[config.mk]
export PLATFORM = ihp-sg13g2
export DESIGN_NAME = ex_muldiv_unit_flat
export DESIGN_NICKNAME = d
export VERILOG_FILES = /design/src/rtl/ex_muldiv_unit_if.sv /design/src/rtl/ex_muldiv_unit.sv /design/src/flat_wrapper.sv
export SDC_FILE = /design/constraint.sdc
export NUM_CORES = 1
export LEC_CHECK = 0
export BUFFER_PORTS_ARGS = -buffer_cell sg13g2_buf_2
export CORE_MARGIN = 22
export CORE_UTILIZATION = 35
export DETAILED_ROUTE_END_ITERATION = 8
export HOLD_SLACK_MARGIN = 0.1
export SETUP_SLACK_MARGIN = 0.05
export SLEW_MARGIN = 5
export SYNTH_ARGS = -nofsm -noshare
export SYNTH_HDL_FRONTEND = slang
export SYNTH_SLANG_ARGS = --single-unit
[constraint.sdc]
create_clock -name clk_i -period 4.1 [get_ports clk_i]
set_input_delay 0.82 -clock clk_i [delete_from_list [all_inputs] [get_ports clk_i]]
set_output_delay 0.82 -clock clk_i [all_outputs]
set_load 0.01 [all_outputs]
[src/rtl/ex_muldiv_unit_if.sv]
// Handshake bundle between the ID/EX register, the RV32M iterative unit and the hazard unit.
// The master side is the ID/EX stage; the slave side is the multiply/divide unit.
interface ex_muldiv_unit_if #(
   parameter int XLEN = 32
);
   logic            start_i;
   logic            kill_i;
   logic [9:0]      funct_i;
   logic [XLEN-1:0] RS1data_i;
   logic [XLEN-1:0] RS2data_i;
   logic            busy_o;
   logic            done_o;
   logic [XLEN-1:0] result_o;

   modport master (
      output start_i, kill_i, funct_i, RS1data_i, RS2data_i,
      input  busy_o, done_o, result_o
   );

   modport slave (
      input  start_i, kill_i, funct_i, RS1data_i, RS2data_i,
      output busy_o, done_o, result_o
   );
endinterface

[src/rtl/ex_muldiv_unit.sv]
// RV32M EX-stage unit: shift-add multiply and restoring divide, one bit per cycle.
// Fixed latency: XLEN iteration cycles, one sign/special-case fix-up cycle, one done cycle.
module ex_muldiv_unit #(
   parameter int XLEN = 32
) (
   input  logic              clk_i,
   input  logic              rst_i,
   ex_muldiv_unit_if.slave   bus
);
   localparam int CW = $clog2(XLEN);

   typedef enum logic [1:0] {IDLE, ITER, FIX, DONE} state_t;

   state_t          state;
   logic [CW-1:0]   counter;
   logic            busy_r;
   logic            done_r;
   logic [XLEN-1:0] result_r;

   logic [2:0]      op;
   logic            neg_q;
   logic            neg_r;
   logic            b_zero;
   logic [XLEN-1:0] a_raw;
   logic [XLEN-1:0] mc;
   logic [XLEN-1:0] hi;
   logic [XLEN-1:0] lo;

   function automatic logic [XLEN-1:0] negate(input logic [XLEN-1:0] v);
      return ~v + 1'b1;
   endfunction

   function automatic logic [2*XLEN-1:0] negate_wide(input logic [2*XLEN-1:0] v);
      return ~v + 1'b1;
   endfunction

   logic                   accept;
   logic [2:0]             f3;
   logic                   is_div;
   logic                   a_signed;
   logic                   b_signed;
   logic signed [XLEN-1:0] rs1_s;
   logic signed [XLEN-1:0] rs2_s;
   logic                   sa;
   logic                   sb;
   logic [XLEN-1:0]        a_mag;
   logic [XLEN-1:0]        b_mag;

   assign accept   = bus.start_i && (bus.funct_i[9:3] == 7'b0000001) &&
                     ((state == IDLE) || (state == DONE)) && !bus.kill_i;
   assign f3       = bus.funct_i[2:0];
   assign is_div   = f3[2];
   assign a_signed = (f3 == 3'b001) || (f3 == 3'b010) || (f3 == 3'b100) || (f3 == 3'b110);
   assign b_signed = (f3 == 3'b001) || (f3 == 3'b100) || (f3 == 3'b110);
   assign rs1_s    = bus.RS1data_i;
   assign rs2_s    = bus.RS2data_i;
   assign sa       = a_signed && (rs1_s < 0);
   assign sb       = b_signed && (rs2_s < 0);
   assign a_mag    = sa ? negate(bus.RS1data_i) : bus.RS1data_i;
   assign b_mag    = sb ? negate(bus.RS2data_i) : bus.RS2data_i;

   // One iteration step: multiply adds the multiplicand and shifts right,
   // divide shifts left one dividend bit into the partial remainder and trial-subtracts.
   logic [XLEN:0] sum;
   logic [XLEN:0] shifted;
   logic [XLEN:0] trial;

   assign sum     = {1'b0, hi} + (lo[0] ? {1'b0, mc} : {(XLEN+1){1'b0}});
   assign shifted = {hi, lo[XLEN-1]};
   assign trial   = shifted - {1'b0, mc};

   always_ff @(posedge clk_i) begin
      if (accept) begin
         op     <= f3;
         a_raw  <= bus.RS1data_i;
         b_zero <= (bus.RS2data_i == '0);
         neg_q  <= sa ^ sb;
         neg_r  <= sa;
         hi     <= '0;
         mc     <= is_div ? b_mag : a_mag;
         lo     <= is_div ? a_mag : b_mag;
      end else if (state == ITER) begin
         if (op[2]) begin
            hi <= trial[XLEN] ? shifted[XLEN-1:0] : trial[XLEN-1:0];
            lo <= {lo[XLEN-2:0], ~trial[XLEN]};
         end else begin
            hi <= sum[XLEN:1];
            lo <= {sum[0], lo[XLEN-1:1]};
         end
      end
   end

   // Sign fix-up and special cases. The signed-overflow divide falls out of the
   // magnitude path naturally: |0x80000000| / 1 gives 0x80000000 with remainder 0.
   logic [2*XLEN-1:0] prod_fix;
   logic [XLEN-1:0]   quo_fix;
   logic [XLEN-1:0]   rem_fix;
   logic [XLEN-1:0]   final_res;

   always_comb begin
      prod_fix  = neg_q ? negate_wide({hi, lo}) : {hi, lo};
      quo_fix   = neg_q ? negate(lo) : lo;
      rem_fix   = neg_r ? negate(hi) : hi;
      final_res = '0;
      case (op)
         3'b000:                 final_res = prod_fix[XLEN-1:0];
         3'b001, 3'b010, 3'b011: final_res = prod_fix[2*XLEN-1:XLEN];
         3'b100, 3'b101:         final_res = b_zero ? '1 : quo_fix;
         default:                final_res = b_zero ? a_raw : rem_fix;
      endcase
   end

   always_ff @(posedge clk_i or negedge rst_i) begin
      if (!rst_i) begin
         state    <= IDLE;
         counter  <= '0;
         busy_r   <= 1'b0;
         done_r   <= 1'b0;
         result_r <= '0;
      end else begin
         done_r <= 1'b0;
         case (state)
            IDLE: begin
               if (accept) begin
                  state   <= ITER;
                  counter <= '0;
                  busy_r  <= 1'b1;
               end
            end
            ITER: begin
               if (bus.kill_i) begin
                  state  <= IDLE;
                  busy_r <= 1'b0;
               end else if (counter == CW'(XLEN-1)) begin
                  state <= FIX;
               end else begin
                  counter <= counter + 1'b1;
               end
            end
            FIX: begin
               state  <= bus.kill_i ? IDLE : DONE;
               busy_r <= 1'b0;
               if (!bus.kill_i) begin
                  done_r   <= 1'b1;
                  result_r <= final_res;
               end
            end
            default: begin
               if (accept) begin
                  state   <= ITER;
                  counter <= '0;
                  busy_r  <= 1'b1;
               end else begin
                  state <= IDLE;
               end
            end
         endcase
      end
   end

   assign bus.busy_o   = busy_r;
   assign bus.done_o   = done_r;
   assign bus.result_o = result_r;
endmodule

[src/flat_wrapper.sv]
// flat-port wrapper written by rule: the top's interface ports become plain ports
module ex_muldiv_unit_flat 
#(
   parameter int XLEN = 32
)
  (clk_i, rst_i, bus_start_i, bus_kill_i, bus_funct_i, bus_RS1data_i, bus_RS2data_i, bus_busy_o, bus_done_o, bus_result_o);
  ex_muldiv_unit_if #(.XLEN(XLEN)) bus_i ();
  input  logic clk_i;
  input  logic rst_i;
  input wire logic [$bits(bus_i.start_i)-1:0] bus_start_i;
  input wire logic [$bits(bus_i.kill_i)-1:0] bus_kill_i;
  input wire logic [$bits(bus_i.funct_i)-1:0] bus_funct_i;
  input wire logic [$bits(bus_i.RS1data_i)-1:0] bus_RS1data_i;
  input wire logic [$bits(bus_i.RS2data_i)-1:0] bus_RS2data_i;
  output wire logic [$bits(bus_i.busy_o)-1:0] bus_busy_o;
  output wire logic [$bits(bus_i.done_o)-1:0] bus_done_o;
  output wire logic [$bits(bus_i.result_o)-1:0] bus_result_o;
  assign bus_i.start_i = bus_start_i;
  assign bus_i.kill_i = bus_kill_i;
  assign bus_i.funct_i = bus_funct_i;
  assign bus_i.RS1data_i = bus_RS1data_i;
  assign bus_i.RS2data_i = bus_RS2data_i;
  assign bus_busy_o = bus_i.busy_o;
  assign bus_done_o = bus_i.done_o;
  assign bus_result_o = bus_i.result_o;
  ex_muldiv_unit #(.XLEN(XLEN)) u_core (.clk_i(clk_i), .rst_i(rst_i), .bus(bus_i));
endmodule
[ihp-sg13g2_excerpts/config.mk]
# Some lines of ihp-sg13g2/config.mk
# A value set with ?= is a default, which the design's own settings replace.
export DONT_USE_CELLS += \
sg13g2_lgcp_1 \
sg13g2_sighold \
sg13g2_slgcp_1 \
sg13g2_dfrbp_2
export MIN_ROUTING_LAYER    ?= Metal2
export MAX_ROUTING_LAYER    ?= Metal5
[ihp-sg13g2_excerpts/tech.lef]
# Some lines of ihp-sg13g2/lef/sg13g2_tech.lef
LAYER Metal2
  TYPE ROUTING ;
  DIRECTION VERTICAL ;
  PITCH 0.48 ;
  WIDTH 0.20 ;
END Metal2
LAYER Metal3
  TYPE ROUTING ;
  DIRECTION HORIZONTAL ;
  PITCH 0.42 ;
  WIDTH 0.20 ;
END Metal3
LAYER Metal4
  TYPE ROUTING ;
  DIRECTION VERTICAL ;
  PITCH 0.48 ;
  WIDTH 0.20 ;
END Metal4
LAYER Metal5
  TYPE ROUTING ;
  DIRECTION HORIZONTAL ;
  PITCH 0.42 ;
  WIDTH 0.20 ;
END Metal5
# Some lines of ihp-sg13g2/lef/sg13g2_stdcell.lef
SITE CoreSite
  CLASS CORE ;
  SIZE 0.48 BY 3.78 ;
END CoreSite
[ihp-sg13g2_excerpts/setRC.tcl]
# Some lines of ihp-sg13g2/setRC.tcl
# Resistance in kohm and capacitance in pF, per um of wire. Final timing uses extracted values instead.
set_layer_rc -layer Metal2 -resistance 2.53519E-03 -capacitance 1.69121E-04
set_layer_rc -layer Metal3 -resistance 1.54329E-03 -capacitance 1.82832E-04
set_layer_rc -layer Metal4 -resistance 6.31424E-04 -capacitance 1.66454E-04
set_layer_rc -layer Metal5 -resistance 6.84051E-04 -capacitance 8.57431E-05
set_wire_rc -signal -resistance 2.07259E-03 -capacitance 1.73072E-04
set_wire_rc -clock -resistance 2.48603E-03 -capacitance 1.44812E-04
[ihp-sg13g2_excerpts/cells.lib]
/* Parts of the Liberty data used for synthesis and timing (excerpt, values as in the source). It
   holds, for a selection of cell families, the type with the most instances after synthesis of run
   1. Some cells of the worst setup path after layout of run 1 are included. Delay tables are given
   for some arcs of that path. Where several tables fit an arc's edges, the slowest sets its delay;
   tables that set no delay on this path are left out. Other cells, attributes and tables are
   omitted. */
/* ihp-sg13g2/lib/sg13g2_stdcell_typ_1p20V_25C.lib */
library (sg13g2_stdcell_typ_1p20V_25C) {
  delay_model : table_lookup;
  capacitive_load_unit (1,pf);
  leakage_power_unit : "1pW";
  time_unit : "1ns";
  voltage_unit : "1V";
  nom_temperature : 25;
  nom_voltage : 1.2;
  operating_conditions (sg13g2_stdcell_typ_1p20V_25C) {
    process : 1;
    temperature : 25;
    voltage : 1.2;
  }
  lu_table_template (TIMING_DELAY_7x7ds1) {
    variable_1 : input_net_transition;
    variable_2 : total_output_net_capacitance;
  }
  cell (sg13g2_a221oi_1) {
    area : 14.5152;
    pin (Y) {
      direction : "output";
      function : "!((A1*A2)+(B1*B2)+C1)";
      timing () {
        related_pin : "A2";
        timing_sense : negative_unate;
        timing_type : combinational;
        when : "(A1 * B1 * !B2 * !C1)";
        cell_rise (TIMING_DELAY_7x7ds1) {
          index_1 ("0.0186, 0.0966, 0.174, 0.3294, 0.6408, 1.263, 2.5074");
          index_2 ("0.001, 0.0234, 0.039, 0.0648, 0.108, 0.18, 0.3");
          values ( \
            "0.118621, 0.318279, 0.455509, 0.682144, 1.06126, 1.69295, 2.74547", \
            "0.148888, 0.349803, 0.48724, 0.714417, 1.09371, 1.72585, 2.77782", \
            "0.16945, 0.373222, 0.510878, 0.738071, 1.11769, 1.74922, 2.80309", \
            "0.200227, 0.415539, 0.554807, 0.782205, 1.16219, 1.79458, 2.84683", \
            "0.241427, 0.486626, 0.633852, 0.867223, 1.24912, 1.88153, 2.93511", \
            "0.2868, 0.592015, 0.759565, 1.01333, 1.41199, 2.05194, 3.10514", \
            "0.339234, 0.742133, 0.949066, 1.24206, 1.68704, 2.36914, 3.44898" \
          );
        }
      }
    }
    pin (A1) {
      direction : "input";
      capacitance : 0.00296655;
      rise_capacitance : 0.00294125;
      fall_capacitance : 0.00299185;
    }
    pin (A2) {
      direction : "input";
      capacitance : 0.00300247;
      rise_capacitance : 0.00305076;
      fall_capacitance : 0.00295419;
    }
    pin (B1) {
      direction : "input";
      capacitance : 0.00292453;
      rise_capacitance : 0.00291621;
      fall_capacitance : 0.00293285;
    }
    pin (B2) {
      direction : "input";
      capacitance : 0.00302059;
      rise_capacitance : 0.00308525;
      fall_capacitance : 0.00295594;
    }
    pin (C1) {
      direction : "input";
      capacitance : 0.0028559;
      rise_capacitance : 0.00293337;
      fall_capacitance : 0.00277843;
    }
  }
  cell (sg13g2_buf_1) {
    area : 7.2576;
    cell_leakage_power : 110.317;
    pin (X) {
      direction : "output";
      function : "A";
    }
    pin (A) {
      direction : "input";
      capacitance : 0.00226339;
      rise_capacitance : 0.00229273;
      fall_capacitance : 0.00223405;
    }
  }
  cell (sg13g2_dfrbpq_1) {
    area : 48.9888;
    pin (Q) {
      direction : "output";
      function : "IQ";
      timing () {
        related_pin : "CLK";
        timing_sense : non_unate;
        timing_type : rising_edge;
        cell_fall (TIMING_DELAY_7x7ds1) {
          index_1 ("0.0186, 0.0966, 0.174, 0.3294, 0.6408, 1.263, 2.5074");
          index_2 ("0.001, 0.0234, 0.039, 0.0648, 0.108, 0.18, 0.3");
          values ( \
            "0.154285, 0.209118, 0.243731, 0.300859, 0.396453, 0.555453, 0.820278", \
            "0.191894, 0.246853, 0.281603, 0.338701, 0.434144, 0.593605, 0.857955", \
            "0.217177, 0.272107, 0.306819, 0.363899, 0.459339, 0.618299, 0.883161", \
            "0.253708, 0.308658, 0.343414, 0.400468, 0.495945, 0.654813, 0.919667", \
            "0.304544, 0.359502, 0.394272, 0.451322, 0.546755, 0.705678, 0.97054", \
            "0.373717, 0.428682, 0.463415, 0.520528, 0.615938, 0.774976, 1.03977", \
            "0.460282, 0.51517, 0.549932, 0.607023, 0.702482, 0.861511, 1.12629" \
          );
        }
      }
    }
    pin (CLK) {
      direction : "input";
      capacitance : 0.00276968;
      rise_capacitance : 0.00296935;
      fall_capacitance : 0.00253673;
    }
    pin (D) {
      direction : "input";
      capacitance : 0.00141962;
      rise_capacitance : 0.00140953;
      fall_capacitance : 0.00142972;
    }
    pin (RESET_B) {
      direction : "input";
      capacitance : 0.00508666;
      rise_capacitance : 0.00509659;
      fall_capacitance : 0.00507838;
    }
    ff (IQ,IQN) {
      clear : "RESET_B'";
      clocked_on : "CLK";
      next_state : "D";
    }
  }
  cell (sg13g2_nand2_1) {
    area : 7.2576;
    cell_leakage_power : 81.2456;
    pin (Y) {
      direction : "output";
      function : "!(A*B)";
    }
    pin (A) {
      direction : "input";
      capacitance : 0.00288593;
      rise_capacitance : 0.00292764;
      fall_capacitance : 0.00284422;
    }
    pin (B) {
      direction : "input";
      capacitance : 0.00297812;
      rise_capacitance : 0.00309603;
      fall_capacitance : 0.0028602;
    }
  }
  cell (sg13g2_nor2_1) {
    area : 7.2576;
    pin (Y) {
      direction : "output";
      function : "!(A+B)";
      timing () {
        related_pin : "A";
        timing_sense : negative_unate;
        timing_type : combinational;
        cell_fall (TIMING_DELAY_7x7ds1) {
          index_1 ("0.0186, 0.0966, 0.174, 0.3294, 0.6408, 1.263, 2.5074");
          index_2 ("0.001, 0.0234, 0.039, 0.0648, 0.108, 0.18, 0.3");
          values ( \
            "0.025147, 0.0766595, 0.111257, 0.168277, 0.263659, 0.422567, 0.687349", \
            "0.0514367, 0.123247, 0.160424, 0.218452, 0.313842, 0.472716, 0.7375", \
            "0.0665129, 0.158645, 0.202051, 0.265063, 0.362905, 0.521918, 0.786488", \
            "0.0866908, 0.21205, 0.267323, 0.343777, 0.45335, 0.618683, 0.883989", \
            "0.113926, 0.290583, 0.365769, 0.466, 0.602317, 0.793894, 1.07699", \
            "0.148626, 0.400171, 0.507214, 0.64446, 0.829718, 1.07396, 1.41199", \
            "0.191444, 0.541828, 0.697173, 0.897456, 1.15292, 1.49153, 1.93182" \
          );
        }
      }
    }
    pin (A) {
      direction : "input";
      capacitance : 0.00304068;
      rise_capacitance : 0.00301218;
      fall_capacitance : 0.00306918;
    }
    pin (B) {
      direction : "input";
      capacitance : 0.00291906;
      rise_capacitance : 0.00299277;
      fall_capacitance : 0.00284534;
    }
  }
  cell (sg13g2_o21ai_1) {
    area : 9.072;
    cell_leakage_power : 126.64;
    pin (Y) {
      direction : "output";
      function : "!((A1+A2)*B1)";
    }
    pin (A1) {
      direction : "input";
      capacitance : 0.00337155;
      rise_capacitance : 0.00346418;
      fall_capacitance : 0.00327892;
    }
    pin (A2) {
      direction : "input";
      capacitance : 0.0033406;
      rise_capacitance : 0.00352754;
      fall_capacitance : 0.00315366;
    }
    pin (B1) {
      direction : "input";
      capacitance : 0.00320963;
      rise_capacitance : 0.00329962;
      fall_capacitance : 0.00311964;
    }
  }
}
## Use of the excerpt's cells after synthesis of run 1

Instances and area:

| library cell | number | total area (um^2) |
|---|---|---|
| o21ai_1 | 352 | 3193.3 |
| nand2_1 | 300 | 2177.3 |
| buf_1 | 277 | 2010.4 |
| dfrbpq_1 | 175 | 8573.0 |
| nor2_1 | 172 | 1248.3 |
| a221oi_1 | 55 | 798.3 |
| types not in the excerpt (30) | 1099 | 12350.2 |
| all cells | 2430 | 30350.9 |

## Cell delays on the worst setup path of the routed design of run 1

Extracted parasitics: loads include the wires, and delays are computed at the effective capacitance, not at the whole load.

| start of the path | value |
|---|---|
| path kind | register to register |
| launch clock arrival | 0.2959 ns |

Arc by arc:

| library cell | pins | edges | wire delay to the input (ns) | input slew (ns) | fanout | load capacitance (pF) | arc delay (ns) | arrival at the output (ns) |
|---|---|---|---|---|---|---|---|---|
| dfrbpq_1 | CLK to Q | rise to fall | 0.0000 | 0.0240 | 8 | 0.0484 | 0.2665 | 0.5624 |
| or4_1 | A to X | fall to fall | 0.0002 | 0.1530 | 4 | 0.0215 | 0.3061 | 0.8686 |
| nor4_2 | C to Y | fall to rise | 0.0002 | 0.1060 | 4 | 0.0169 | 0.2139 | 1.0828 |
| nand4_1 | B to Y | rise to fall | 0.0002 | 0.1991 | 3 | 0.0180 | 0.2720 | 1.3550 |
| or4_1 | C to X | fall to fall | 0.0003 | 0.2377 | 6 | 0.0302 | 0.3343 | 1.6895 |
| or3_1 | B to X | fall to fall | 0.0009 | 0.1256 | 4 | 0.0180 | 0.2214 | 1.9118 |
| or3_1 | B to X | fall to fall | 0.0002 | 0.0812 | 4 | 0.0176 | 0.2062 | 2.1183 |
| or3_1 | C to X | fall to fall | 0.0001 | 0.0791 | 7 | 0.0362 | 0.2410 | 2.3594 |
| buf_1 | A to X | fall to fall | 0.0008 | 0.1307 | 8 | 0.0460 | 0.2012 | 2.5614 |
| buf_1 | A to X | fall to fall | 0.0022 | 0.1478 | 8 | 0.0443 | 0.2020 | 2.7656 |
| o21ai_1 | A2 to Y | fall to rise | 0.0010 | 0.1425 | 1 | 0.0085 | 0.1581 | 2.9248 |
| xnor2_1 | B to Y | rise to fall | 0.0001 | 0.1298 | 1 | 0.0059 | 0.0989 | 3.0237 |
| a221oi_1 | A2 to Y | fall to rise | 0.0001 | 0.0684 | 1 | 0.0140 | 0.2543 | 3.2780 |
| nor2_1 | A to Y | rise to fall | 0.0003 | 0.2359 | 1 | 0.0021 | 0.0799 | 3.3583 |

| at the end point | value |
|---|---|
| arrival time | 3.3583 ns |
| data required time | 4.2708 ns |
| setup slack | 0.9125 ns |

==> impl_metrics.tcl, run 1 <==
set metrics [dict create \
    grt_util_all_layers_pct 8.306 \
    fmax_mhz 313.7 \
    yosysWarnings 1 \
    power_frac_seq_pct 36.1 \
    io_pins 112 \
    relSlewSlack_pct 76.37 \
    internal_power_w 0.006201 \
    worst_setup_path_end_kind "flip-flop" \
    path_clk_slew_ps 20 \
    nets 2707 \
    period_needed_ps 3188 \
    synth_top_area_share_pct 28.25 \
    start_util_pct 35.44 \
    slew_violations 0 \
    power_leakage_nw 3406 \
    gr-total-overflow 0 \
    clkSinkCount 175 \
    drtIter0Drc 1191 \
    insertion_delay_ps 300 \
    p_sw_w 0.003231 \
    synth-seq-area-share_pct 28.25 \
    antenna_left 0 \
    vias 17160 \
    place.gp.congestion 0.5522 \
    peakVddDrop_uv 7243 \
    combinationalPowerShare_pct 37.9 \
    postLayoutCoreUtil_pct 39.41 \
    final_cell_count_no_fill 2642 \
    final.setup.tns_ps 0 \
    worst-path-max-fanout 8 \
    htreeDepth 5 \
    ctsResizeCount 0 \
    die_height_um 338.5 \
    rsz0062_at_grt "no" \
    post-dp-hpwl_um 61570 \
    post_drt_wl_per_cell_um 28.39 \
    yosysUniqueCellTypes 36 \
    antenna_found_initial 0 \
    area_growth_syn_to_layout_pct 11.19 \
    skew_ps 6.761 \
    via_per_inst 6.496 \
    cts-root-buf "buf_16" \
    grt_pass1_vias 16290 \
    yosysTopAreaCell "dfrbpq_1" \
    hold_class "reg2reg" \
    cap_viol_max_count 0 \
    die_area_um2 114600 \
    p_clk_share_pct 25.9 \
    path_cells "or4_1 > nor4_2 > nand4_1 > or4_1 > or3_1 > or3_1 > or3_1 > buf_1 > buf_1 > o21ai_1 > xnor2_1 > a221oi_1 > nor2_1" \
    drv_fanout 1 \
    layout-drive-gt1-share_pct 6.586 \
    switching_share_pct 34.24 \
    fp.dieW_um 338.5 \
    portBuffers 111 \
    tap-cell-count 0 \
    finalSetupViolations 0 \
    avgSynthCellArea_um2 12.49 \
    clock_path_buffers 3 \
    worstSetupPathType "reg2reg" \
    post_cts.repair.setup_buffers 0 \
    design_area_um2 33750 \
    slowest_stage "or4_1" \
    final.period_utilization_pct 77.74 \
    worstPathRequired_ps 4270 \
    p_per_area_nw_per_um2 279.6 \
    tightestPinTransition_ps 592.6 \
    yosys-top-cells-area "dfrbpq_1 (28%), o21ai_1 (11%), xnor2_1 (9.1%)" \
    core-area_um2 85640 \
    violations "fanout limit" \
    routed_wl_um 75010 \
    finalHoldViolCount 0 \
    ys_ff_latch 175 \
    rows 77 \
    crit_top_cell "or3_1" \
    grt_pass1_wl_um 113400 \
    numCtsBuffers 49 \
    netlist_instances 2430 \
    first_pass_iters 5 \
    cp_slowest_stage_delay_ps 330 \
    outcome "finished with violations" \
    dpl_cell_area_um2 31450 \
    critical_path_arrival_ps 3360 \
    grt_max_degree 17 \
    drc 0 \
    startpoint_type "flip-flop" \
    antenna_cells 0 \
    cts_tree "built" \
    dp_cells 2578 \
    ctsHoldBuffers 0 \
    synth_area_um2 30350 \
]
## logic make-up (layout without fill, tap and decap cells)
logic type / count (synthesis) / after routing / share of synthesized area (%)
xor+xnor: 255 / 255 / 12.20
simple gates: 871 / 871 / 24.71
flops: 175 / 175 / 28.25
compound gates: 682 / 682 / 22.00
mux: 55 / 55 / 3.288
buf+inv: 391 / 470 / 9.541
other cells: 1 / 134 / 0.02391
## placed cells by master, fill, tap and decap left out, drive strengths merged
master,netlist,layout
a21o,22,22
and3,11,11
or3,20,20
nand2b,55,55
a221oi,55,55
nor3,46,46
dfrbpq,175,175
o21ai,352,352
or4,12,12
xnor2,191,191
and2,53,53
tiehi,1,134
a21oi,194,194
or2,33,33
a22oi,59,59
nor2,172,172
nor2b,63,63
inv,70,85
mux2,55,55
nand4,16,16
nand2,301,301
xor2,64,64
nand3b,19,19
nand3,36,36
nor4,30,30
buf,321,385
and4,4,4
## through the flow
step                      total power (W)  hold slack [ps]  setup slack, ps
after floorplan                  0.006077            261.8             1065
after global placement           0.006841            274.5            730.6
after detailed placement         0.006928            284.1            731.4
after CTS                        0.009399            289.9            962.1
after global routing             0.009927            308.7            726.4
final                            0.009435            282.5            912.5
## final timing paths
path / to / startpoint / cells past startpoint / slack (ps)
max: u_core.bus.result_o[7] / u_core.lo[0] / 13 / 910
min: u_core.counter[4] / u_core.counter[4] / 2 / 280
max reg2reg: u_core.bus.result_o[7] / u_core.lo[0] / 13 / 910
min reg2reg: u_core.counter[4] / u_core.counter[4] / 2 / 280
max in group asynchronous: u_core.counter[0] / rst_i / 4 / 2440
min in group asynchronous: u_core.bus.result_o[4] / rst_i / 1 / 770
## worst max-delay path: cells and delay by family (launching register included)
kind                   cells  cell delay, ps
XOR/XNOR                   1             100
AND/OR/NAND/NOR            8            1870
buffers and inverters      2             400
flip-flops                 1             270
AO/OA/AOI/OAI              2             410
## power by group through the flow
stage               Combinational [W]  Clock, W  Sequential, W
detailed placement            0.00351         0        0.00342
global placement              0.00343         0        0.00341
global route                  0.00392   0.00254        0.00347
finish                        0.00358   0.00245        0.00341
floorplan                     0.00297         0        0.00311
CTS                           0.00353   0.00246        0.00341
## flip-flops by register name, summed over array words and instances (netlist names)
name                 flops
u_core.mc               32
u_core.a_raw            32
u_core.counter           5
u_core.neg_r             1
u_core.op                3
u_core.b_zero            1
u_core.state             2
u_core.neg_q             1
u_core.hi               32
u_core.bus.done_o        1
u_core.bus.busy_o        1
u_core.bus.result_o     32
u_core.lo               32
## synthesized netlist by cell type
library cell and count:
a21o_1 22, nand2b_2 1, inv_1 69, nand4_1 16, and3_1 11, buf_8 3
or4_1 12, a221oi_1 55, a22oi_1 59, nor2_1 172, buf_1 277, nor3_1 42
o21ai_1 352, nand2_2 1, and4_1 4, buf_4 11, nor4_1 24, nand3b_1 19
a21oi_1 193, nor4_2 6, xor2_1 64, buf_2 30, mux2_1 55, nor2b_1 63
or2_1 33, and2_1 53, nand2b_1 54, or3_1 20, nor3_2 4, nand2_1 300
dfrbpq_1 175, a21oi_2 1, inv_2 1, xnor2_1 191, tiehi 1, nand3_1 36
## final cells by class
cell class	instances	area (µm²)
clock buffers	49	2223
clock inverters	15	81.65
fillers	5479	51890
inverters	70	382.8
multi-input cells	1863	18880
flip-flops and latches	175	8573
tie cells	134	972.5
repair buffers	336	2640
## routing by layer
layer / wire (µm) / global-route usage [%] / up-vias
Metal5: 45 / 0 / -
Metal4: 5278 / 0.4452 / 6
Metal3: 33140 / 13.08 / 679
Metal2: 36550 / 20.50 / 7904
Metal1: - / - / 8574
Note: power is estimated with default switching activity, not from simulation.
==> inputs of run 2 (changes only) <==
clock period = 3.1 ns   (was 4.1 ns; I/O delays follow)
==> run 2 against run 1 <==
Worst setup slack lost 710 ps. First-iteration DRC count shrank 5.0%. Critical path depth is the same. Total power grew 34%. Sequential cell count is the same. Worst hold slack gained 10 ps. Die area is the same. Via count grew 1.0%. Clock power grew 32%. The run still ends with fanout limit unresolved.
==> impl_metrics.tcl, run 2 (synthesis results as in run 1) <==
set metrics [dict create \
    outcome "finished with violations" \
    violations "fanout limit" \
    wl_metal3_um 33440 \
    seq_area_um2 8573 \
    ctsHoldBuffers 0 \
    clock_path_buffers 3 \
    final_cell_mix "o21ai_1 (352), nand2_1 (300), buf_1 (249), a21oi_1 (193), xnor2_1 (191)" \
    layout-drive-gt1-share_pct 6.841 \
    startpoint_type "flip-flop" \
    wl_metal2_um 37050 \
    routed_wl_um 75660 \
    crit_family "simple AND/OR/NAND/NOR gates" \
    cts-root-buf "buf_16" \
    switching_share_pct 34.17 \
    critPathBufInv 2 \
    die_height_um 338.5 \
    cts_tree "built" \
    post_cts.repair.setup_buffers 0 \
    finalHoldViolCount 0 \
    worstSetupPathType "reg2reg" \
    cp_slowest_stage_delay_ps 330 \
    rows 77 \
    post_drt_wl_per_cell_um 28.28 \
    first_pass_iters 8 \
    insertion_delay_ps 310 \
    nets 2740 \
    tightestPinTransition_ps 612.5 \
    final_common_cell "o21ai_1" \
    power_frac_seq_pct 35.5 \
    ctsResizeCount 0 \
    hold_class "reg2reg" \
    antenna_found_initial 0 \
    slew_violations 0 \
    combinationalPowerShare_pct 38.8 \
    internal_power_w 0.008290 \
    final.period_utilization_pct 93.43 \
    period_needed_ps 2896 \
    antenna_cells 0 \
    worst_setup_path_end_kind "flip-flop" \
    final.setup.tns_ps 0 \
    crit_top_cell "or3_1" \
    gr-total-overflow 0 \
    core-area_um2 85640 \
    grt_pass1_wl_um 115100 \
    post-dp-hpwl_um 62510 \
    multi_input_area_um2 18880 \
    tap-cell-count 0 \
    drc 0 \
    worst-path-max-fanout 8 \
    wl_metal4_um 5062 \
    place.gp.congestion 0.5431 \
    rsz0062_at_grt "no" \
    p_per_area_nw_per_um2 370.2 \
    die_area_um2 114600 \
    dpl_cell_area_um2 31710 \
    drtIter0Drc 1131 \
    cap_viol_max_count 0 \
    grt_util_all_layers_pct 8.415 \
    io_pins 112 \
    p_total_w 0.01260 \
    n_fill_cell 5460 \
    finalSetupViolations 0 \
    path_cells "or4_1 > nor4_2 > nand4_1 > buf_4 > or4_1 > or3_1 > or3_1 > or3_1 > buf_1 > o21ai_1 > xnor2_1 > a221oi_1 > nor2_1" \
    vias 17330 \
    slowest_stage "a221oi_1" \
    htreeDepth 5 \
    peakVddDrop_uv 15720 \
    portBuffers 111 \
    fp.dieW_um 338.5 \
    critical_path_arrival_ps 3060 \
    power_leakage_nw 3391 \
    start_util_pct 35.44 \
    relSlewSlack_pct 75.57 \
    area_growth_syn_to_layout_pct 12.12 \
    drv_fanout 1 \
    p_sw_w 0.004304 \
    path_clk_slew_ps 20 \
    skew_ps 31.67 \
    fmax_mhz 345.3 \
    clkSinkCount 175 \
    grt_pass1_vias 16560 \
    highest_layer "Metal5" \
    grt_max_degree 17 \
    design_area_um2 34030 \
    via_per_inst 6.480 \
    worstPathRequired_ps 3260 \
    numCtsBuffers 49 \
    p_clk_share_pct 25.7 \
    antenna_left 0 \
]
==> run 2: layout make-up <==
type	instances	share of cell area, %
multi-input cells	1863	55.47
flip-flops and latches	175	25.19
repair buffers	369	8.584
clock buffers	49	6.531
tie cells	134	2.858
inverters	70	1.125
clock inverters	15	0.2399
==> run 2: worst paths after layout <==
check	slack, ps	endpoint	cells after the start	from
max in group asynchronous	1930	u_core.bus.result_o[30]	3	rst_i
max	200	u_core.bus.result_o[11]	13	u_core.lo[1]
min in group asynchronous	630	u_core.bus.result_o[20]	1	rst_i
min	290	u_core.counter[4]	2	u_core.counter[4]
min reg2reg	290	u_core.counter[4]	2	u_core.counter[4]
max reg2reg	200	u_core.bus.result_o[11]	13	u_core.lo[1]
==> run 2: worst reg2reg max path, stage delays in order (launching register included) <==
cell and delay, ps:
dfrbpq_1 230, or4_1 290, nor4_2 170, nand4_1 150
buf_4 110, or4_1 220, or3_1 210, or3_1 210
or3_1 270, buf_1 210, o21ai_1 150, xnor2_1 120
a221oi_1 340, nor2_1 90
==> run 2: layer usage <==
metal / GRT usage (%) / vias to the layer above
Metal1: - / 8651
Metal2: 20.74 / 7936
Metal3: 13.34 / 729
Metal4: 0.3679 / 18
Metal5: 0 / -
==> run 2: power by group through the flow <==
stage	clock network, W	logic (W)	registers [W]
2_1_floorplan	0	0.00393	0.00411
3_3_place_gp	0	0.00466	0.00447
3_5_place_dp	0	0.00476	0.00449
4_1_cts	0.00325	0.00480	0.00447
5_1_grt	0.00336	0.00539	0.00455
6_report	0.00324	0.00488	0.00448
==> run 2: per-stage QoR <==
step / util [%] / hold WS [ps] / std cells / setup WS, ps
after floorplan: - / 261.8 / 2563 / 264.7
after global placement: 37.03 / 274.6 / 2610 / 93.34
after detailed placement: 37.03 / 282.8 / 2610 / 29.13
after CTS: 39.72 / 288.7 / 2674 / 158.0
after global routing: 39.74 / 304.9 / 2675 / 37.94
final: 39.74 / 292.7 / 2675 / 203.7
==> inputs of run 3 (changes only) <==
CELL_PAD_IN_SITES_DETAIL_PLACEMENT = 0   (was default)
CELL_PAD_IN_SITES_GLOBAL_PLACEMENT = 1   (was default)
PLACE_DENSITY_LB_ADDON = 0.1   (was default)
clock period = 3.27 ns   (was 3.1 ns; I/O delays follow)
==> run 3 against run 2 <==
Final cell count shrank 0.15%. Design area down 0.11%. Sequential cell count did not move. The run still ends with fanout limit unresolved. Largest cell class unchanged. Sequential share of layout area about the same. Clock skew is 24 ps lower. Total power down 5.3%. Global-route usage up 0.70 points. Utilization about the same. Sequential power shrank 5.1%. First-iteration DRC count fell by 33%. Largest power group unchanged. Combinational power fell by 5.5%.
==> impl_metrics.tcl, run 3 (synthesis results as in run 1) <==
set metrics [dict create \
    outcome "finished with violations" \
    violations "fanout limit" \
    die_area_um2 114600 \
    place.gp.congestion 0.5106 \
    relSlewSlack_pct 73.97 \
    via_per_inst 6.176 \
    startpoint_type "flip-flop" \
    hold_class "reg2reg" \
    crit_path_start "u_core.mc[4]" \
    n_fill_cell 5630 \
    skew_ps 8.025 \
    worstSetupPathType "reg2reg" \
    fmax_mhz 349.3 \
    layout-drive-gt1-share_pct 6.926 \
    drtIter0Drc 753 \
    cts_tree "built" \
    cap_viol_max_count 0 \
    clock_path_buffers 3 \
    area_growth_syn_to_layout_pct 12.00 \
    min_from "u_core.counter[4]" \
    finalHoldViolCount 0 \
    drc 0 \
    final_cell_mix "o21ai_1 (352), nand2_1 (300), buf_1 (243), a21oi_1 (193), xnor2_1 (191)" \
    setup_ws_ps 407.0 \
    core-area_um2 85640 \
    wl_metal2_um 38070 \
    rows 77 \
    numCtsBuffers 49 \
    grt_pass1_wl_um 121400 \
    gr-total-overflow 0 \
    start_util_pct 35.44 \
    tightestPinTransition_ps 652.6 \
    critical_path_arrival_ps 3030 \
    worst_setup_path_end_kind "flip-flop" \
    cts-root-buf "buf_16" \
    htreeDepth 5 \
    finalSetupViolations 0 \
    insertion_delay_ps 300 \
    nets 2736 \
    worst-path-max-fanout 8 \
    die_height_um 338.5 \
    rr_startpoint "u_core.mc[4]" \
    io_pins 112 \
    grt_max_degree 17 \
    wl_metal4_um 1916 \
    slew_violations 0 \
    antenna_found_initial 0 \
    grt_util_all_layers_pct 9.116 \
    worstPathRequired_ps 3440 \
    post_drt_wl_per_cell_um 30.19 \
    wl_metal3_um 40620 \
    seq_area_um2 8573 \
    routed_wl_um 80650 \
    ff2ff_setup_slack_ps 410 \
    power_leakage_nw 3364 \
    antenna_left 0 \
    peakVddDrop_uv 7543 \
    fp.dieW_um 338.5 \
    final.setup.tns_ps 0 \
    p_per_area_nw_per_um2 351.0 \
    clkSinkCount 175 \
    rsz0062_at_grt "no" \
    multi_input_area_um2 18880 \
    vias 16500 \
    grt_pass1_vias 17130 \
    tap-cell-count 0 \
    path_clk_slew_ps 20 \
    pre_cts_ws_ps 215.5 \
    post-dp-hpwl_um 67380 \
    final.period_utilization_pct 87.55 \
    drv_fanout 1 \
    post_cts.repair.setup_buffers 0 \
    period_needed_ps 2863 \
    antenna_cells 0 \
    final_common_cell "o21ai_1" \
    first_pass_iters 5 \
    portBuffers 111 \
]
-- run 3: changes by cell type in the layout (fill, tap and decap cells not counted) --
cell | previous run | this run
buf_2 | 117 | 121
buf_1 | 249 | 243
buf_4 | 2 | 0
-- run 3: final cells by class --
class,instances,area share [%]
clock inverter,15,0.2402
multi-input combinational,1863,55.53
tie,134,2.861
clock buffer,49,6.538
inverter,70,1.126
timing repair buffer,365,8.486
sequential,175,25.22
-- run 3: final timing paths --
kind	cells after the start	to
worst min-delay path	2	u_core.counter[4]
max in group asynchronous	3	u_core.bus.result_o[19]
worst max register to register	16	u_core.hi[0]
worst max-delay path	16	u_core.hi[0]
min in group asynchronous	1	u_core.bus.result_o[15]
worst min register to register	2	u_core.counter[4]
-- run 3: critical path: stages (launching register included) --
cell and delay, ps:
dfrbpq_1 270, nor2b_1 120, or3_1 160, or4_1 210, a221oi_1 370, nand2b_1 190, a21oi_2 90, o21ai_1 180
a21oi_1 130, nor3_1 290, buf_2 200, nor3_2 80, buf_8 110, buf_2 90, nand2_1 50, xor2_1 110
o21ai_1 60
-- run 3: what timing repair did --
action,4_1_cts,5_1_grt
endpoints found under the setup margin,0,1
hold buffers,0,0
resized for setup,0,2
-- run 3: through the flow --
| stage | cells | power, W | util (%) | hold WS, ps | instance area (µm²) |
|---|---|---|---|---|---|
| floorplan | 2563 | 0.007619 | - | 261.8 | 31320 |
| global placement | 2607 | 0.008837 | 37.00 | 275.6 | 31690 |
| detailed placement | 2607 | 0.008867 | 37.00 | 279.1 | 31690 |
| CTS | 2671 | 0.01198 | 39.69 | 285.0 | 33990 |
| global route | 2671 | 0.01270 | 39.69 | 304.1 | 33990 |
| finish | 2671 | 0.01193 | 39.69 | 283.8 | 33990 |
-- run 3: per-layer routing --
metal | GRT usage [%] | vias to the layer above | part of all wire (%)
Metal5 | 0 | - | 0.051
Metal3 | 16.75 | 269 | 50
Metal4 | 0.1030 | 4 | 2.4
Metal1 | - | 8629 | -
Metal2 | 19.84 | 7593 | 47
-- run 3: where the power goes --
| part | switching [W] | total, W | internal, W |
|---|---|---|---|
| registers | 0.000517 | 0.00425 | 0.00373 |
| clock network | 0.000886 | 0.00307 | 0.00218 |
| logic | 0.00269 | 0.00461 | 0.00192 |
| total | 0.00409 | 0.0119 | 0.00784 |
